$ cat src/rtl/load_store_unit_pkg.sv
// Shared definitions for the load/store unit.
//   - FSM state enum
//   - bus read_type / write_type encodings
//   - RISC-V load/store funct3 constants
//   - decode_funct3(): maps funct3/is_store to bus types, access size, illegal flag
//   - is_misaligned(): alignment check for an access size and the low address bits
package load_store_unit_pkg;

  typedef enum logic [1:0] {
    ST_IDLE  = 2'd0,
    ST_ISSUE = 2'd1,
    ST_WAIT  = 2'd2,
    ST_RESP  = 2'd3
  } lsu_state_t;

  // read_type: bit2 = sign-extend request, bits[1:0] = size
  localparam logic [2:0] READ_NONE   = 3'b000;
  localparam logic [2:0] READ_BYTE   = 3'b001;
  localparam logic [2:0] READ_HALF   = 3'b010;
  localparam logic [2:0] READ_WORD   = 3'b011;
  localparam logic [2:0] READ_SIGNED = 3'b100;

  localparam logic [1:0] WRITE_NONE = 2'b00;
  localparam logic [1:0] WRITE_BYTE = 2'b01;
  localparam logic [1:0] WRITE_HALF = 2'b10;
  localparam logic [1:0] WRITE_WORD = 2'b11;

  // funct3 codes (loads use all five, stores only the first three)
  localparam logic [2:0] F3_B  = 3'b000;
  localparam logic [2:0] F3_H  = 3'b001;
  localparam logic [2:0] F3_W  = 3'b010;
  localparam logic [2:0] F3_BU = 3'b100;
  localparam logic [2:0] F3_HU = 3'b101;

  typedef enum logic [1:0] {
    SIZE_BYTE = 2'd0,
    SIZE_HALF = 2'd1,
    SIZE_WORD = 2'd2
  } access_size_t;

  typedef struct packed {
    logic [2:0]   read_type;
    logic [1:0]   write_type;
    access_size_t size;
    logic         illegal;
  } bus_type_t;

  function automatic bus_type_t decode_funct3(input logic [2:0] funct3,
                                              input logic       is_store);
    bus_type_t t;
    t.read_type  = READ_NONE;
    t.write_type = WRITE_NONE;
    t.size       = SIZE_BYTE;
    t.illegal    = 1'b0;
    if (is_store) begin
      case (funct3)
        F3_B:    begin t.write_type = WRITE_BYTE; t.size = SIZE_BYTE; end
        F3_H:    begin t.write_type = WRITE_HALF; t.size = SIZE_HALF; end
        F3_W:    begin t.write_type = WRITE_WORD; t.size = SIZE_WORD; end
        default: t.illegal = 1'b1;
      endcase
    end else begin
      case (funct3)
        F3_B:    begin t.read_type = READ_SIGNED | READ_BYTE; t.size = SIZE_BYTE; end
        F3_H:    begin t.read_type = READ_SIGNED | READ_HALF; t.size = SIZE_HALF; end
        F3_W:    begin t.read_type = READ_SIGNED | READ_WORD; t.size = SIZE_WORD; end
        F3_BU:   begin t.read_type = READ_BYTE;               t.size = SIZE_BYTE; end
        F3_HU:   begin t.read_type = READ_HALF;               t.size = SIZE_HALF; end
        default: t.illegal = 1'b1;
      endcase
    end
    return t;
  endfunction

  function automatic logic is_misaligned(input access_size_t size,
                                         input logic [1:0]   addr_lo);
    logic bad;
    case (size)
      SIZE_HALF: bad = addr_lo[0];
      SIZE_WORD: bad = (addr_lo != 2'b00);
      default:   bad = 1'b0;
    endcase
    return bad;
  endfunction

endpackage

$ cat src/rtl/load_store_unit.sv
// Load/store unit: accepts one CPU load/store request at a time and runs it
// on a simple memory/I-O bus.
//
// Ports
//   clk, rst_n                 clock, synchronous active-low reset
//   req_valid/req_ready        CPU request handshake
//   req_is_store, req_funct3,
//   req_addr, req_wdata        request fields, captured on accept
//   resp_valid                 one-cycle completion pulse
//   resp_rdata, resp_fault     response payload, zero unless resp_valid
//   enable, read_type,
//   write_type, address,
//   data_out                   bus request, zero outside ISSUE/WAIT
//   data_in, data_in_ready     bus read data and its valid
//   busy                       bus busy
//
// Handshake: a request transfers on a cycle where req_valid && req_ready
// (req_ready is high only in IDLE). The response has no backpressure:
// resp_valid is a single-cycle pulse that the CPU must take.
//
// The internal signal 'state' (lsu_state_t) carries the FSM state for
// observation by checkers.
module load_store_unit
  import load_store_unit_pkg::*;
#(
  parameter int AddressBitWidth = 32,
  parameter int DataBitWidth    = 32,
  parameter int TimeoutCycles   = 1023
) (
  input  logic                       clk,
  input  logic                       rst_n,
  // CPU request
  input  logic                       req_valid,
  output logic                       req_ready,
  input  logic                       req_is_store,
  input  logic [2:0]                 req_funct3,
  input  logic [AddressBitWidth-1:0] req_addr,
  input  logic [DataBitWidth-1:0]    req_wdata,
  // CPU response
  output logic                       resp_valid,
  output logic [DataBitWidth-1:0]    resp_rdata,
  output logic                       resp_fault,
  // memory / I-O bus
  output logic                       enable,
  output logic [2:0]                 read_type,
  output logic [1:0]                 write_type,
  output logic [AddressBitWidth-1:0] address,
  output logic [DataBitWidth-1:0]    data_out,
  input  logic [DataBitWidth-1:0]    data_in,
  input  logic                       data_in_ready,
  input  logic                       busy
);

  localparam int CntW = $clog2(TimeoutCycles + 1);

  lsu_state_t state;
  lsu_state_t state_next;

  // registered request
  logic                       is_store_q;
  logic [2:0]                 read_type_q;
  logic [1:0]                 write_type_q;
  logic [AddressBitWidth-1:0] addr_q;
  logic [DataBitWidth-1:0]    wdata_q;

  // registered response payload
  logic [DataBitWidth-1:0]    rdata_q;
  logic                       fault_q;

  logic [CntW-1:0]            wait_cnt;

  bus_type_t decoded;
  logic      accept;
  logic      req_bad;
  logic      wait_done;
  logic      timeout_hit;

  assign decoded = decode_funct3(req_funct3, req_is_store);
  assign accept  = req_valid && (state == ST_IDLE);
  // Bad requests never reach the bus; they go straight to a fault response.
  assign req_bad = decoded.illegal || is_misaligned(decoded.size, req_addr[1:0]);

  // Stores only need the bus to be free; loads also need the read data.
  assign wait_done   = is_store_q ? !busy : (!busy && data_in_ready);
  // wait_cnt counts the WAIT cycles already spent, so the cycle with
  // count TimeoutCycles-1 is the last one allowed.
  assign timeout_hit = (wait_cnt >= CntW'(TimeoutCycles - 1));

  // ---------------- state register ----------------
  always_ff @(posedge clk) begin
    if (!rst_n) state <= ST_IDLE;
    else        state <= state_next;
  end

  // ---------------- next-state logic ----------------
  always_comb begin
    state_next = state;
    case (state)
      ST_IDLE:  if (accept) state_next = req_bad ? ST_RESP : ST_ISSUE;
      ST_ISSUE: state_next = ST_WAIT;
      ST_WAIT:  if (wait_done || timeout_hit) state_next = ST_RESP;
      ST_RESP:  state_next = ST_IDLE;
      default:  state_next = ST_IDLE;
    endcase
  end

  // ---------------- request / response / counter registers ----------------
  always_ff @(posedge clk) begin
    if (!rst_n) begin
      is_store_q   <= 1'b0;
      read_type_q  <= READ_NONE;
      write_type_q <= WRITE_NONE;
      addr_q       <= '0;
      wdata_q      <= '0;
      rdata_q      <= '0;
      fault_q      <= 1'b0;
      wait_cnt     <= '0;
    end else begin
      if (accept) begin
        is_store_q   <= req_is_store;
        read_type_q  <= decoded.read_type;
        write_type_q <= decoded.write_type;
        addr_q       <= req_addr;
        wdata_q      <= req_is_store ? req_wdata : '0;
        rdata_q      <= '0;
        fault_q      <= req_bad;
      end
      if (state == ST_ISSUE) begin
        wait_cnt <= '0;
      end
      if (state == ST_WAIT) begin
        if (wait_done) begin
          rdata_q <= is_store_q ? '0 : data_in;
          fault_q <= 1'b0;
        end else if (timeout_hit) begin
          rdata_q <= '0;
          fault_q <= 1'b1;
        end
        // saturate rather than wrap
        if (wait_cnt < CntW'(TimeoutCycles)) wait_cnt <= wait_cnt + CntW'(1);
      end
    end
  end

  // ---------------- outputs ----------------
  // All bus and response outputs are gated copies of registers, so they
  // are zero outside the states that own them.
  always_comb begin
    req_ready  = 1'b0;
    resp_valid = 1'b0;
    resp_rdata = '0;
    resp_fault = 1'b0;
    enable     = 1'b0;
    read_type  = READ_NONE;
    write_type = WRITE_NONE;
    address    = '0;
    data_out   = '0;
    case (state)
      ST_IDLE: req_ready = 1'b1;
      ST_ISSUE, ST_WAIT: begin
        enable     = 1'b1;
        read_type  = read_type_q;
        write_type = write_type_q;
        address    = addr_q;
        data_out   = wdata_q;
      end
      ST_RESP: begin
        resp_valid = 1'b1;
        resp_rdata = rdata_q;
        resp_fault = fault_q;
      end
      default: ;
    endcase
  end

endmodule

$ cat config.mk
export PLATFORM = asap7
export DESIGN_NAME = load_store_unit
export DESIGN_NICKNAME = d
export VERILOG_FILES = /design/src/rtl/load_store_unit_pkg.sv /design/src/rtl/load_store_unit.sv
export SDC_FILE = /design/constraint.sdc
export NUM_CORES = 1
export LEC_CHECK = 0
export BUFFER_PORTS_ARGS = -buffer_cell BUFx2_ASAP7_75t_R
export CORE_MARGIN = 1
export CORE_UTILIZATION = 45
export CORNER = WC
export CTS_CLUSTER_DIAMETER = 15
export DETAILED_ROUTE_END_ITERATION = 7
export GPL_TIMING_DRIVEN = 0
export PLACE_DENSITY_LB_ADDON = 0.05
export SYNTH_ARGS = -nofsm -noshare
export SYNTH_HDL_FRONTEND = slang
export SYNTH_SLANG_ARGS = --single-unit
$ cat constraint.sdc
# times in ps, capacitances in fF
create_clock -name clk -period 560 [get_ports clk]
set_input_delay 56 -clock clk [delete_from_list [all_inputs] [get_ports clk]]
set_output_delay 56 -clock clk [all_outputs]
set_load 5 [all_outputs]
# Yosys cells after proc, flatten, opt, wreduce, memory -nomap -nowiden

Cells that the tools add are included.

Reduce and logical (&&, ||, !) cells: 13
Multiply operators: 0
Mux-type cells: 36
Add/sub/neg operators: 1
Order comparisons: 2
Equality and inequality tests: 11
Div/mod/pow operators: 0
Bitwise operators: 0
Shift-type cells: 0

Operator list:

| cell                    | count |
|---|---|
| $mux W32                | 9 |
| $mux W10                | 3 |
| $pmux W3 S5             | 1 |
| $pmux W4 S3             | 1 |
| $mux W1                 | 11 |
| $add A10 B1 Y10 const B | 1 |
| $ge A10 B10 Y1 const B  | 1 |
| $lt A10 B10 Y1 const B  | 1 |
| $mux W2                 | 5 |
| $mux W3                 | 3 |
| $pmux W2 S4             | 1 |
| $eq A2 B2 Y1 const B    | 3 |
| $eq A3 B3 Y1 const B    | 2 |
| $reduce_or A5 Y1        | 1 |
| $eq A2 B1 Y1 const B    | 2 |
| $ne A2 B2 Y1 const B    | 2 |
| $pmux W2 S2             | 1 |
| $reduce_or A2 Y1        | 2 |
| $eq A3 B1 Y1 const B    | 1 |
| $eq A3 B2 Y1 const B    | 1 |
| $logic_not A3 Y1        | 1 |
| $reduce_or A3 Y1        | 1 |
| $logic_and A1 B1 Y1     | 2 |
| $logic_not A2 Y1        | 1 |
| 5 further kinds         | 6 |

Input bits: 105
Word-level logic and storage cells: 72
Bits in latches: 0
Bits in read-only memories: 0
Bits in writable memories: 0
Output and inout port bits: 105
Register bits after elaboration: 115
Memories kept: 0

# Depth between registers and ports, before layout

Gate-level depths: netlist of run 1.

Depth after elaboration: 11
Gate-level depth with buffers: 7
Depth with buffers taken out: 5

# Least setup slack after synthesis of run 1

No wires, ideal clock.

Path kind: reg-to-output
Start: reg state[1]
End: out address[24]
Data arrival time: 406.9 ps
Data required time: 504.0 ps
Buffers on the path: 3
Slack: 97.1 ps
Stages on the path, launching flop included: 6
Cell sequence: DFFHQNx1 > BUFx2 > XNOR2x2 > BUFx2 > BUFx2 > NOR2x1

Cells in the longest elaborated chain, start to end: 3
Elaborated cells between the ends (all ways): 4
Classes of those cells: eq/ne (2); mux (1); reduce/logical (1)

RTL lines:

| what                                                | RTL line               | RTL |
|---|---|---|
| start, declared                                     | load_store_unit.sv:56  | `lsu_state_t state;` |
| start signal, assigned                              | load_store_unit.sv:92  | `else state <= state_next;` |
| $eq A2 B1 Y1 / $eq A2 B2 Y1 (equally long branches) | load_store_unit.sv:158 | `case (state)` |
| $reduce_or A2 Y1 (*)                                | load_store_unit.sv:158 |  |
| $mux W32 (*)                                        | load_store_unit.sv:158 |  |
| end, declared                                       | load_store_unit.sv:47  | `output logic [AddressBitWidth-1:0] address,` |

Mark *: on every way between the ends. The rest lies on a longest branch, timed or not.

# Worst setup path after layout of run 1

Start: reg state[1]
End: out read_type[1]

Cells in the longest elaborated chain, start to end: 3
Elaborated cells between the ends (all ways): 4
Classes of those cells: eq/ne (2); mux (1); reduce/logical (1)

RTL lines:

| what                                                | RTL line               | RTL |
|---|---|---|
| $eq A2 B1 Y1 / $eq A2 B2 Y1 (equally long branches) | load_store_unit.sv:158 |  |
| $reduce_or A2 Y1 (*)                                | load_store_unit.sv:158 |  |
| $mux W3 (*)                                         | load_store_unit.sv:158 |  |
| end, declared                                       | load_store_unit.sv:45  | `output logic [2:0] read_type,` |

Marked as above.

==> reports/qor.csv, run 1 <==
stage,metric,value,unit
logic_synthesis,synthArstFlopShare,0,%
worst_setup_path,crit_top_cell,BUFx6f,
worst_setup_path,worstPathCellList,BUFx6f > XNOR2x2 > BUFx6f > BUFx4f > NOR2x1 > BUFx2,
clock_network,path_clk_slew,22,ps
clock_network,clkSinkCount,115,
clock_network,cts_root_buf,BUFx4,
worst_setup_path,r2r_end,rdata_q[5],
clock_network,cts_tree,done,
worst_hold_path,hold_depth,3,
drt,detailroute.via_count,7309,
placed_design,finalWeightedCongestion,0.5834,
global_routing,grt_pass1_wl,3526,um
worst_setup_path,worstSetupStartpointType,flip-flop,
drt,viasPerCell,6.508,
finish,diodes,0,
pwr,vdd_drop_max,2.039,mV
pwr,p_leak,1702,nW
worst_setup_path,endpoint_kind,output pin,
worst_setup_path,criticalPathCategory,reg2out,
worst_setup_path,crit_path_max_fanout,10,
finish,area_growth,33.74,%
sta,worst_pin_slew,136.8,ps
drt,wl_m2,861,um
sta,setup_ws,22.46,ps
logic_synthesis,synth_area_per_cell,0.1238,um^2
sta,fin_crit,537.5,ps
placed_design,placedInstanceArea,106.2,um^2
finish,final_cell_mix,"BUFx2, NOR2x1, DFFHQNx1, OA211x2, OA21x2",
worst_setup_path,path_buf_inv,4,
drt,drc,0,
placed_design,dp_hpwl,1641,um
global_routing,grt-ovfl-total,0,
sta,rsz0062_at_grt,no,
drt,drt-total-wl,2219,um
global_routing,grt_pass1_vias,7362,
clock_network,clockBufferDepth,2,
pwr,power_density,5131,mW/mm^2
global_routing,grtUsageTotal,10.49,%
logic_synthesis,synth_ff_type,DFFHQNx1,
drt,dr_wl_m4,204,um
global_routing,grt_max_degree,17,
worst_hold_path,holdPathEnd,addr_q[8],
die,die-area,255.9,um^2
worst_setup_path,reg2reg_depth,6,
job,maxCapViolCount,0,
finish,design_area,117.9,um^2
finish,fin_cells,1123,
finish,ff_latch_area,33.53,um^2
drt,antenna_left,0,
placed_design,io_buffers,207,
sta,slew_headroom,57.26,%
die,die_h,16.00,um
die,core,191.8,um^2
pwr,clockPowerShare,42.2,%
pwr,p_switching,160.9,uW
finish,layout_commonest_cell,BUFx2,
pwr,pwr-share-seq,36.1,%
logic_synthesis,synth_fp_nets,817,
drt,dr_wl_m3,1039,um
sta,setup_viol,0,
placed_design,dp.cells,1021,
worst_setup_path,max_stage_delay,88,ps
pwr,internal_power,442.3,uW
sta,post-route-period-util,95.99,%
worst_setup_path,r2r_start,wait_cnt[3],
worst_setup_path,cpMaxStageDelayCell,DFFHQNx1,
worst_setup_path,regToRegSetupSlack,88,ps
die,initial_core_util,45.95,%
die,die_width,16.00,um
clock_network,insertion_delay,122,ps
placed_design,pre_cts_ws,27.30,ps
finish,multi_input_area,46.51,um^2
sta,finalMaxSlewViolations,0,
worst_setup_path,path_delay_family,buffers and inverters,
logic_synthesis,syn-cell-area,88.15,um^2
pwr,power_switching_share,26.60,%
pwr,comb_power_share,21.7,%
worst_hold_path,hold_start,req_addr[8],
clock_network,cts_buffers,17,
worst_setup_path,arrival,482,ps
status,status,completed,
logic_synthesis,yosys_warnings,1,
sta,setup_tns,0,ps
clock_network,cts_max_level,4,
sta,fmax,1860,MHz
worst_hold_path,hold_path.class,in2reg,
sta,hold_viol_final,0,
finish,drive_gt1_share,58.86,%
die,rows,51,
logic_synthesis,ys_seq_area_share,38.04,%
logic_synthesis,ys_ff_latch,115,
worst_setup_path,crit_required,504,ps
finish,fin_nets,1113,
logic_synthesis,ys_types,27,
logic_synthesis,synthCells,712,
drt,dr.pass1.iters,4,
finish,nFillCells,1070,
drt,drtIter0Drc,231,
pwr,totalPowerFinal,604.9,uW
drt,wl_per_cell,1.976,um
die,io_pins,210,
sta,fin_skew,7.845,ps
-- state kept, by name, summed over array words and instances (netlist names) --
name / count
fault_q: 1
rdata_q: 32
is_store_q: 1
wait_cnt: 10
state: 2
addr_q: 32
wdata_q: 32
write_type_q: 2
read_type_q: 3
-- Yosys cell counts, types with 2 or more instances --
cell	number	area [um^2]
OR2x2	3	0.2624
AO21x1	5	0.4374
OR5x2	2	0.2624
NAND2x1	40	3.499
OR3x1	9	0.7873
OA211x2	74	8.631
DFFHQNx1	115	33.53
AND3x1	38	3.324
INVx1	14	0.6124
AND4x1	4	0.4082
BUFx6f	4	0.5832
AND2x2	36	3.149
AOI21x1	2	0.2333
OR4x1	6	0.6124
NOR2x1	175	15.31
BUFx2	94	6.853
OAI21x1	8	0.9331
OA21x2	74	7.552
-- worst register-to-register path, delay by kind of cell, from the launching register on --
kind | cells | stage delay [ps]
AOI/OAI and AO/OA | 2 | 94
buffers and inverters | 2 | 83
DFF | 1 | 105
and+or+nand+nor | 2 | 182
-- final cells by class --
| cell class | instances | share of cell area (%) |
|---|---|---|
| Sequential cell | 115 | 28.44 |
| Clock inverter | 2 | 0.1237 |
| Clock buffer | 30 | 5.132 |
| Timing Repair Buffer | 277 | 17.14 |
| Buffer | 98 | 6.616 |
| Inverter | 15 | 0.5689 |
| Tap cell | 102 | 2.523 |
| Multi-Input combinational cell | 484 | 39.45 |
-- worst max path at each step --
stage	depth (start not counted)	slack [ps]	to	start
floorplan	5	97	address[24]	state[1]
global placement	6	27	address[24]	state[1]
detailed placement	6	27	write_type[0]	state[1]
CTS	6	2	address[17]	state[0]
global route	6	2	address[28]	state[1]
finish	6	22	read_type[1]	state[1]
-- power by group through the flow --
stage / Combinational (mW) / Sequential, mW / Clock (mW)
after detailed placement: 0.121 / 0.224 / 0
after floorplan: 0.0917 / 0.223 / 0
after global routing: 0.137 / 0.219 / 0.265
after global placement: 0.120 / 0.224 / 0
final: 0.131 / 0.218 / 0.256
after CTS: 0.130 / 0.218 / 0.258
-- routing by layer --
layer / vias to the layer above / part of all wire, % / global-route usage (%)
M1: 2946 / - / -
M2: 3811 / 39 / 22.70
M3: 427 / 47 / 20.62
M4: 125 / 9.2 / 4.143
M5: 0 / 5.1 / 3.830
M6: 0 / 0 / 0
M7: - / 0 / 0
-- timing repair --
item | 4_1_cts | 5_1_grt
resized for setup | 7 | 10
hold endpoints to repair | 67 | 0
pin swaps | 1 | 0
setup buffers | 4 | 0
endpoints found under the setup margin | 99 | 80
hold buffers | 66 | 0
cloned | 0 | 0
-- logic make-up (layout without fill, tap and decap cells) --
| kind of cell | Yosys count | in the layout | share of synthesized area, % |
|---|---|---|---|
| AND/OR/NAND/NOR | 317 | 317 | 31.91 |
| AO/OA/AOI/OAI | 165 | 165 | 20.49 |
| flip-flops | 115 | 115 | 38.04 |
| buffers and inverters | 113 | 422 | 9.196 |
| XOR/XNOR | 2 | 2 | 0.3639 |
-- metrics by stage --
step           utilization [%]  hold WS, ps
2_1_floorplan                -        87.29
3_3_place_gp             55.37        91.16
3_5_place_dp             55.37        95.39
4_1_cts                  61.34        6.996
5_1_grt                  61.45        2.803
6_report                 61.45        10.79
Note: power is estimated with default switching activity, not from simulation.
==> run 2: changes to the inputs <==
--- a/config.mk
+++ b/config.mk
@@ -13,6 +13,8 @@
 export DETAILED_ROUTE_END_ITERATION = 7
 export GPL_TIMING_DRIVEN = 0
 export PLACE_DENSITY_LB_ADDON = 0.05
+export RECOVER_POWER = 25
+export SLEW_MARGIN = 20
 export SYNTH_ARGS = -nofsm -noshare
 export SYNTH_HDL_FRONTEND = slang
 export SYNTH_SLANG_ARGS = --single-unit
==> run 2 against run 1 <==
Effect of this change:
- global-route usage is the same
- highest routed layer unchanged
- critical path type unchanged
- register-to-register slack lost 17 ps
- hold slack is the same
- power is essentially flat
- cell area is essentially flat
- die area is the same
- first-iteration DRC count is the same
==> reports/qor.csv, run 2 (synthesis results as in run 1) <==
stage,metric,value,unit
worst_setup_path,worstPathCellList,BUFx6f > XNOR2x2 > BUFx6f > BUFx4f > NOR2x1 > BUFx2,
drt,antenna_left,0,
sta,finalMaxSlewViolations,0,
sta,fin_skew,7.845,ps
drt,wl_per_cell,1.976,um
worst_hold_path,hold_path.class,in2reg,
finish,layout_commonest_cell,BUFx2,
worst_setup_path,crit_required,504,ps
global_routing,grt_pass1_wl,3526,um
drt,drt-total-wl,2219,um
worst_setup_path,criticalPathCategory,reg2out,
clock_network,cts_root_buf,BUFx4,
global_routing,grt_max_degree,17,
global_routing,grt_pass1_vias,7362,
global_routing,grtUsageTotal,10.49,%
finish,fin_nets,1113,
die,die_width,16.00,um
sta,setup_viol,0,
drt,highest_layer,M5,
drt,drtIter0Drc,231,
die,die_h,16.00,um
clock_network,clkSinkCount,115,
sta,fmax,1860,MHz
sta,slew_headroom,57.26,%
finish,diodes,0,
drt,detailroute.via_count,7307,
die,die-area,255.9,um^2
placed_design,finalWeightedCongestion,0.5834,
sta,hold_viol_final,0,
placed_design,io_buffers,207,
worst_setup_path,crit_path_max_fanout,10,
job,maxCapViolCount,0,
die,initial_core_util,45.95,%
sta,worst_pin_slew,136.8,ps
finish,fin_cells,1123,
placed_design,dp_hpwl,1641,um
status,status,completed,
drt,dr.pass1.iters,4,
sta,fin_crit,537.5,ps
die,rows,51,
pwr,vdd_drop_max,2.039,mV
clock_network,path_clk_slew,22,ps
die,core,191.8,um^2
worst_setup_path,endpoint_kind,output pin,
clock_network,cts_tree,done,
worst_setup_path,arrival,482,ps
sta,setup_tns,0,ps
drt,viasPerCell,6.507,
placed_design,dp.cells,1021,
worst_setup_path,worstSetupStartpointType,flip-flop,
drt,dr_wl_m3,1038,um
finish,final_cell_mix,"BUFx2, NOR2x1, DFFHQNx1, OA211x2, OA21x2",
finish,area_growth,33.64,%
finish,multi_input_area,46.50,um^2
clock_network,insertion_delay,122,ps
clock_network,cts_buffers,17,
worst_setup_path,crit_top_cell,BUFx6f,
finish,drive_gt1_share,58.77,%
drt,drc,0,
clock_network,cts_max_level,4,
sta,post-route-period-util,95.99,%
worst_setup_path,max_stage_delay,88,ps
die,io_pins,210,
finish,nFillCells,1072,
pwr,power_density,5135,mW/mm^2
finish,reg_top3,"addr_q: 32 flops, rdata_q: 32 flops, wdata_q: 32 flops",
finish,ff_latch_area,33.53,um^2
drt,dr_wl_m4,204,um
sta,rsz0062_at_grt,no,
clock_network,clockBufferDepth,2,
worst_setup_path,cpMaxStageDelayCell,DFFHQNx1,
drt,wl_m2,861,um
pwr,p_leak,1698,nW
finish,postLayoutCoreUtil,61.41,%
global_routing,grt-ovfl-total,0,
run 2: cell count changes in the layout (fill, tap and decap cells not counted):
| cell | before | now |
|---|---|---|
| OR5x2 | 2 | 1 |
| BUFx2 | 361 | 362 |
| OR5x1 | 0 | 1 |
| BUFx6f | 7 | 6 |
run 2: final cells by class:
type	instances	area share, %
Buffer	98	6.559
Clock buffer	30	5.136
Clock inverter	2	0.1238
Inverter	15	0.5693
Multi-Input combinational cell	484	39.47
Sequential cell	115	28.47
Tap cell	102	2.525
Timing Repair Buffer	277	17.15
run 2: stage by stage:
stage	worst slack, ps	area [um^2]	hold slack [ps]	power [mW]
after floorplan	97.08	88.15	87.29	0.3151
after global placement	27.19	106.2	91.16	0.3441
after detailed placement	27.30	106.2	95.39	0.3451
after CTS	2.212	117.7	6.996	0.6063
after global routing	2.120	117.8	2.803	0.6203
final	22.46	117.8	10.79	0.6049
run 2: timing repair:
| action | in CTS | in global routing |
|---|---|---|
| endpoints found under the setup margin | 99 | 80 |
| hold endpoints to repair | 67 | 0 |
| setup buffers | 4 | 0 |
| gates cloned | 0 | 0 |
| hold buffers | 66 | 0 |
| pin swaps | 1 | 0 |
| gates resized for setup | 7 | 10 |
run 2: worst paths after layout:
path                     from            to  slack [ps]  cells past startpoint
setup / recovery     state[1]  read_type[1]          22                      6
hold / removal    req_addr[8]     addr_q[8]          11                      3
setup reg to reg  wait_cnt[3]    rdata_q[5]          72                      6
hold reg to reg   wait_cnt[9]   wait_cnt[9]          94                      1
run 2: critical path, delay by kind of cell, from the launching register on:
kind                      cells  cell delay [ps]
and+or+nand+nor               1               20
buffers and inverters         4              178
xor gates and xnor gates      1               70
DFF                           1               88
run 2: routing by layer:
metal / track usage, % / vias to the layer above
M7: 0 / -
M1: - / 2946
M5: 3.830 / 0
M2: 22.70 / 3809
M3: 20.62 / 427
M4: 4.143 / 125
M6: 0 / 0
run 2: power breakdown:
group / internal [mW] / switching (mW)
logic: 0.0577 / 0.0721
registers: 0.209 / 0.00927
clock network: 0.176 / 0.0796
total: 0.442 / 0.161
==> run 3: changes to the inputs <==
--- a/config.mk
+++ b/config.mk
@@ -11,6 +11,7 @@
 export CORNER = WC
 export CTS_CLUSTER_DIAMETER = 15
 export DETAILED_ROUTE_END_ITERATION = 7
+export GPL_ROUTABILITY_DRIVEN = 0
 export GPL_TIMING_DRIVEN = 0
 export PLACE_DENSITY_LB_ADDON = 0.05
 export RECOVER_POWER = 25
==> constraint.sdc (replaced) <==
# times in ps, capacitances in fF
create_clock -name clk -period 446 [get_ports clk]
set_input_delay 44.6 -clock clk [delete_from_list [all_inputs] [get_ports clk]]
set_output_delay 44.6 -clock clk [all_outputs]
set_load 5 [all_outputs]
==> run 3 against run 2 <==
Effect of this change:
- combinational power is 68% higher
- the run now ends with setup timing unresolved
- cell area rose by 12%
- hold slack worse by 5.2 ps
- largest cell class unchanged
==> reports/qor.csv, run 3 (synthesis results as in run 1) <==
stage,metric,value,unit
placed_design,dp.cells,1021,
drt,dr.pass1.iters,3,
worst_hold_path,hold_depth,3,
sta,finalMaxSlewViolations,0,
finish,area_growth,49.54,%
worst_setup_path,worstSetupStartpointType,flip-flop,
clock_network,cts_max_level,4,
worst_hold_path,hold_path.class,in2reg,
worst_setup_path,endpoint_kind,output pin,
sta,setup_ws,-45.28,ps
finish,reg_top3,"addr_q: 32 flops, rdata_q: 32 flops, wdata_q: 32 flops",
drt,drtIter0Drc,226,
finish,multi_input_area,48.43,um^2
job,maxCapViolCount,0,
finish,ff_latch_area,33.53,um^2
clock_network,clkSinkCount,115,
status,violations,setup timing,
pwr,internal_power,595.2,uW
clock_network,clockBufferDepth,2,
global_routing,grtUsageTotal,10.77,%
worst_setup_path,reg2reg_depth,8,
worst_setup_path,path_delay_family,buffers and inverters,
pwr,p_switching,220.3,uW
sta,hold_viol_final,0,
worst_setup_path,regToRegSetupSlack,-6,ps
finish,diodes,0,
die,initial_core_util,45.95,%
finish,final_cell_mix,"BUFx2, NOR2x1, DFFHQNx1, OA211x2, OA21x2",
worst_setup_path,r2r_end,rdata_q[28],
placed_design,io_buffers,207,
clock_network,insertion_delay,122,ps
worst_setup_path,crit_path_max_fanout,7,
clock_network,cts_tree,done,
pwr,comb_power_share,26.9,%
pwr,totalPowerFinal,817.6,uW
pwr,vdd_drop_max,2.685,mV
finish,nFillCells,995,
status,status,"finished, violations left",
sta,fmax,2035,MHz
die,core,191.8,um^2
drt,antenna_left,0,
finish,fin_nets,1180,
drt,drt-total-wl,2375,um
drt,detailroute.via_count,7789,
clock_network,cts_buffers,17,
worst_setup_path,path_buf_inv,4,
sta,post-route-period-util,110.2,%
global_routing,grt_max_degree,17,
worst_hold_path,hold_start,req_is_store,
worst_hold_path,holdPathEnd,wdata_q[1],
die,io_pins,210,
pwr,pwr-share-seq,33.7,%
worst_setup_path,cpMaxStageDelayCell,DFFHQNx1,
pwr,power_switching_share,26.95,%
drt,viasPerCell,6.545,
die,rows,51,
die,die_h,16.00,um
worst_setup_path,criticalPathCategory,reg2out,
worst_setup_path,arrival,447,ps
global_routing,grt_pass1_vias,7630,
sta,slew_headroom,56.16,%
finish,fin_cells,1190,
worst_setup_path,worstPathCellList,BUFx6f > XNOR2x2 > BUFx6f > BUFx3 > NOR2x1 > BUFx3,
worst_setup_path,max_stage_delay,87,ps
worst_setup_path,r2r_start,state[0],
sta,rsz0062_at_grt,yes,
clock_network,path_clk_slew,21,ps
clock_network,cts_root_buf,BUFx4,
drt,wl_per_cell,1.996,um
global_routing,grt-ovfl-total,0,
finish,drive_gt1_share,64.25,%
pwr,p_leak,2118,nW
sta,fin_crit,491.3,ps
pwr,clockPowerShare,39.3,%
global_routing,grt_pass1_wl,3634,um
sta,fin_skew,7.824,ps
placed_design,dp_hpwl,1641,um
sta,worst_pin_slew,140.3,ps
sta,setup_tns,-3718,ps
drt,drc,0,
sta,setup_viol,134,
worst_setup_path,crit_required,401,ps
die,die-area,255.9,um^2
finish,layout_commonest_cell,BUFx2,
pwr,power_density,6203,mW/mm^2
die,die_width,16.00,um
placed_design,pre_cts_ws,-75.30,ps
==> run 3: metrics by stage <==
stage	hold WS, ps	area [um^2]	utilization (%)
finish	5.622	131.8	68.71
global route	0.8171	131.8	68.71
CTS	0.4972	124.3	64.81
detailed placement	95.39	106.2	55.37
global placement	91.16	106.2	55.37
floorplan	79.27	88.15	-
==> run 3: how the worst max path moves through the flow <==
stage / startpoint / end / slack (ps) / depth (start not counted)
after floorplan: state[1] / address[24] / -6 / 5
after global placement: state[1] / address[24] / -75 / 6
after detailed placement: state[1] / write_type[0] / -75 / 6
after CTS: state[1] / address[0] / -44 / 5
after global routing: state[0] / data_out[2] / -62 / 6
final: state[0] / data_out[2] / -45 / 6
==> run 3: timing repair <==
action                     CTS  global route
pin swaps                    4             5
setup endpoints to repair  158           178
hold endpoints to repair    98             3
hold buffers                97             3
resized for setup          132           161
setup buffers               20             8
gates cloned                 2             8
==> run 3: layout make-up <==
class	count	area share (%)
Timing Repair Buffer	344	23.01
Clock buffer	30	4.590
Inverter	15	0.5420
Sequential cell	115	25.44
Multi-Input combinational cell	485	36.74
Buffer	97	7.311
Clock inverter	2	0.1106
Tap cell	102	2.256
==> run 3: power groups by stage <==
| stage | sequential [mW] | combinational, mW | clock (mW) |
|---|---|---|---|
| floorplan | 0.280 | 0.115 | 0 |
| global placement | 0.282 | 0.150 | 0 |
| detailed placement | 0.282 | 0.151 | 0 |
| CTS | 0.274 | 0.189 | 0.324 |
| global route | 0.277 | 0.229 | 0.332 |
| finish | 0.276 | 0.220 | 0.321 |
==> run 3: worst reg2reg max path, stage by stage (launching register included) <==
cell,delay (ps)
DFFHQNx1,87
BUFx6f,34
BUFx6f,26
BUFx12f,26
INVx4,10
OR5x2,119
BUFx6f,49
OA211x2,54
OA21x2,38
==> run 3: per-layer routing <==
| layer | part of all wire, % | vias up | wire length, um | track usage (%) |
|---|---|---|---|---|
| M3 | 48 | 486 | 1142 | 21.31 |
| M7 | 0 | - | 0 | 0 |
| M6 | 0 | 0 | 0 | 0 |
| M4 | 8.9 | 123 | 212 | 3.917 |
| M1 | - | 3081 | - | - |
| M2 | 38 | 4099 | 906 | 23.33 |
| M5 | 4.8 | 0 | 113 | 4.050 |
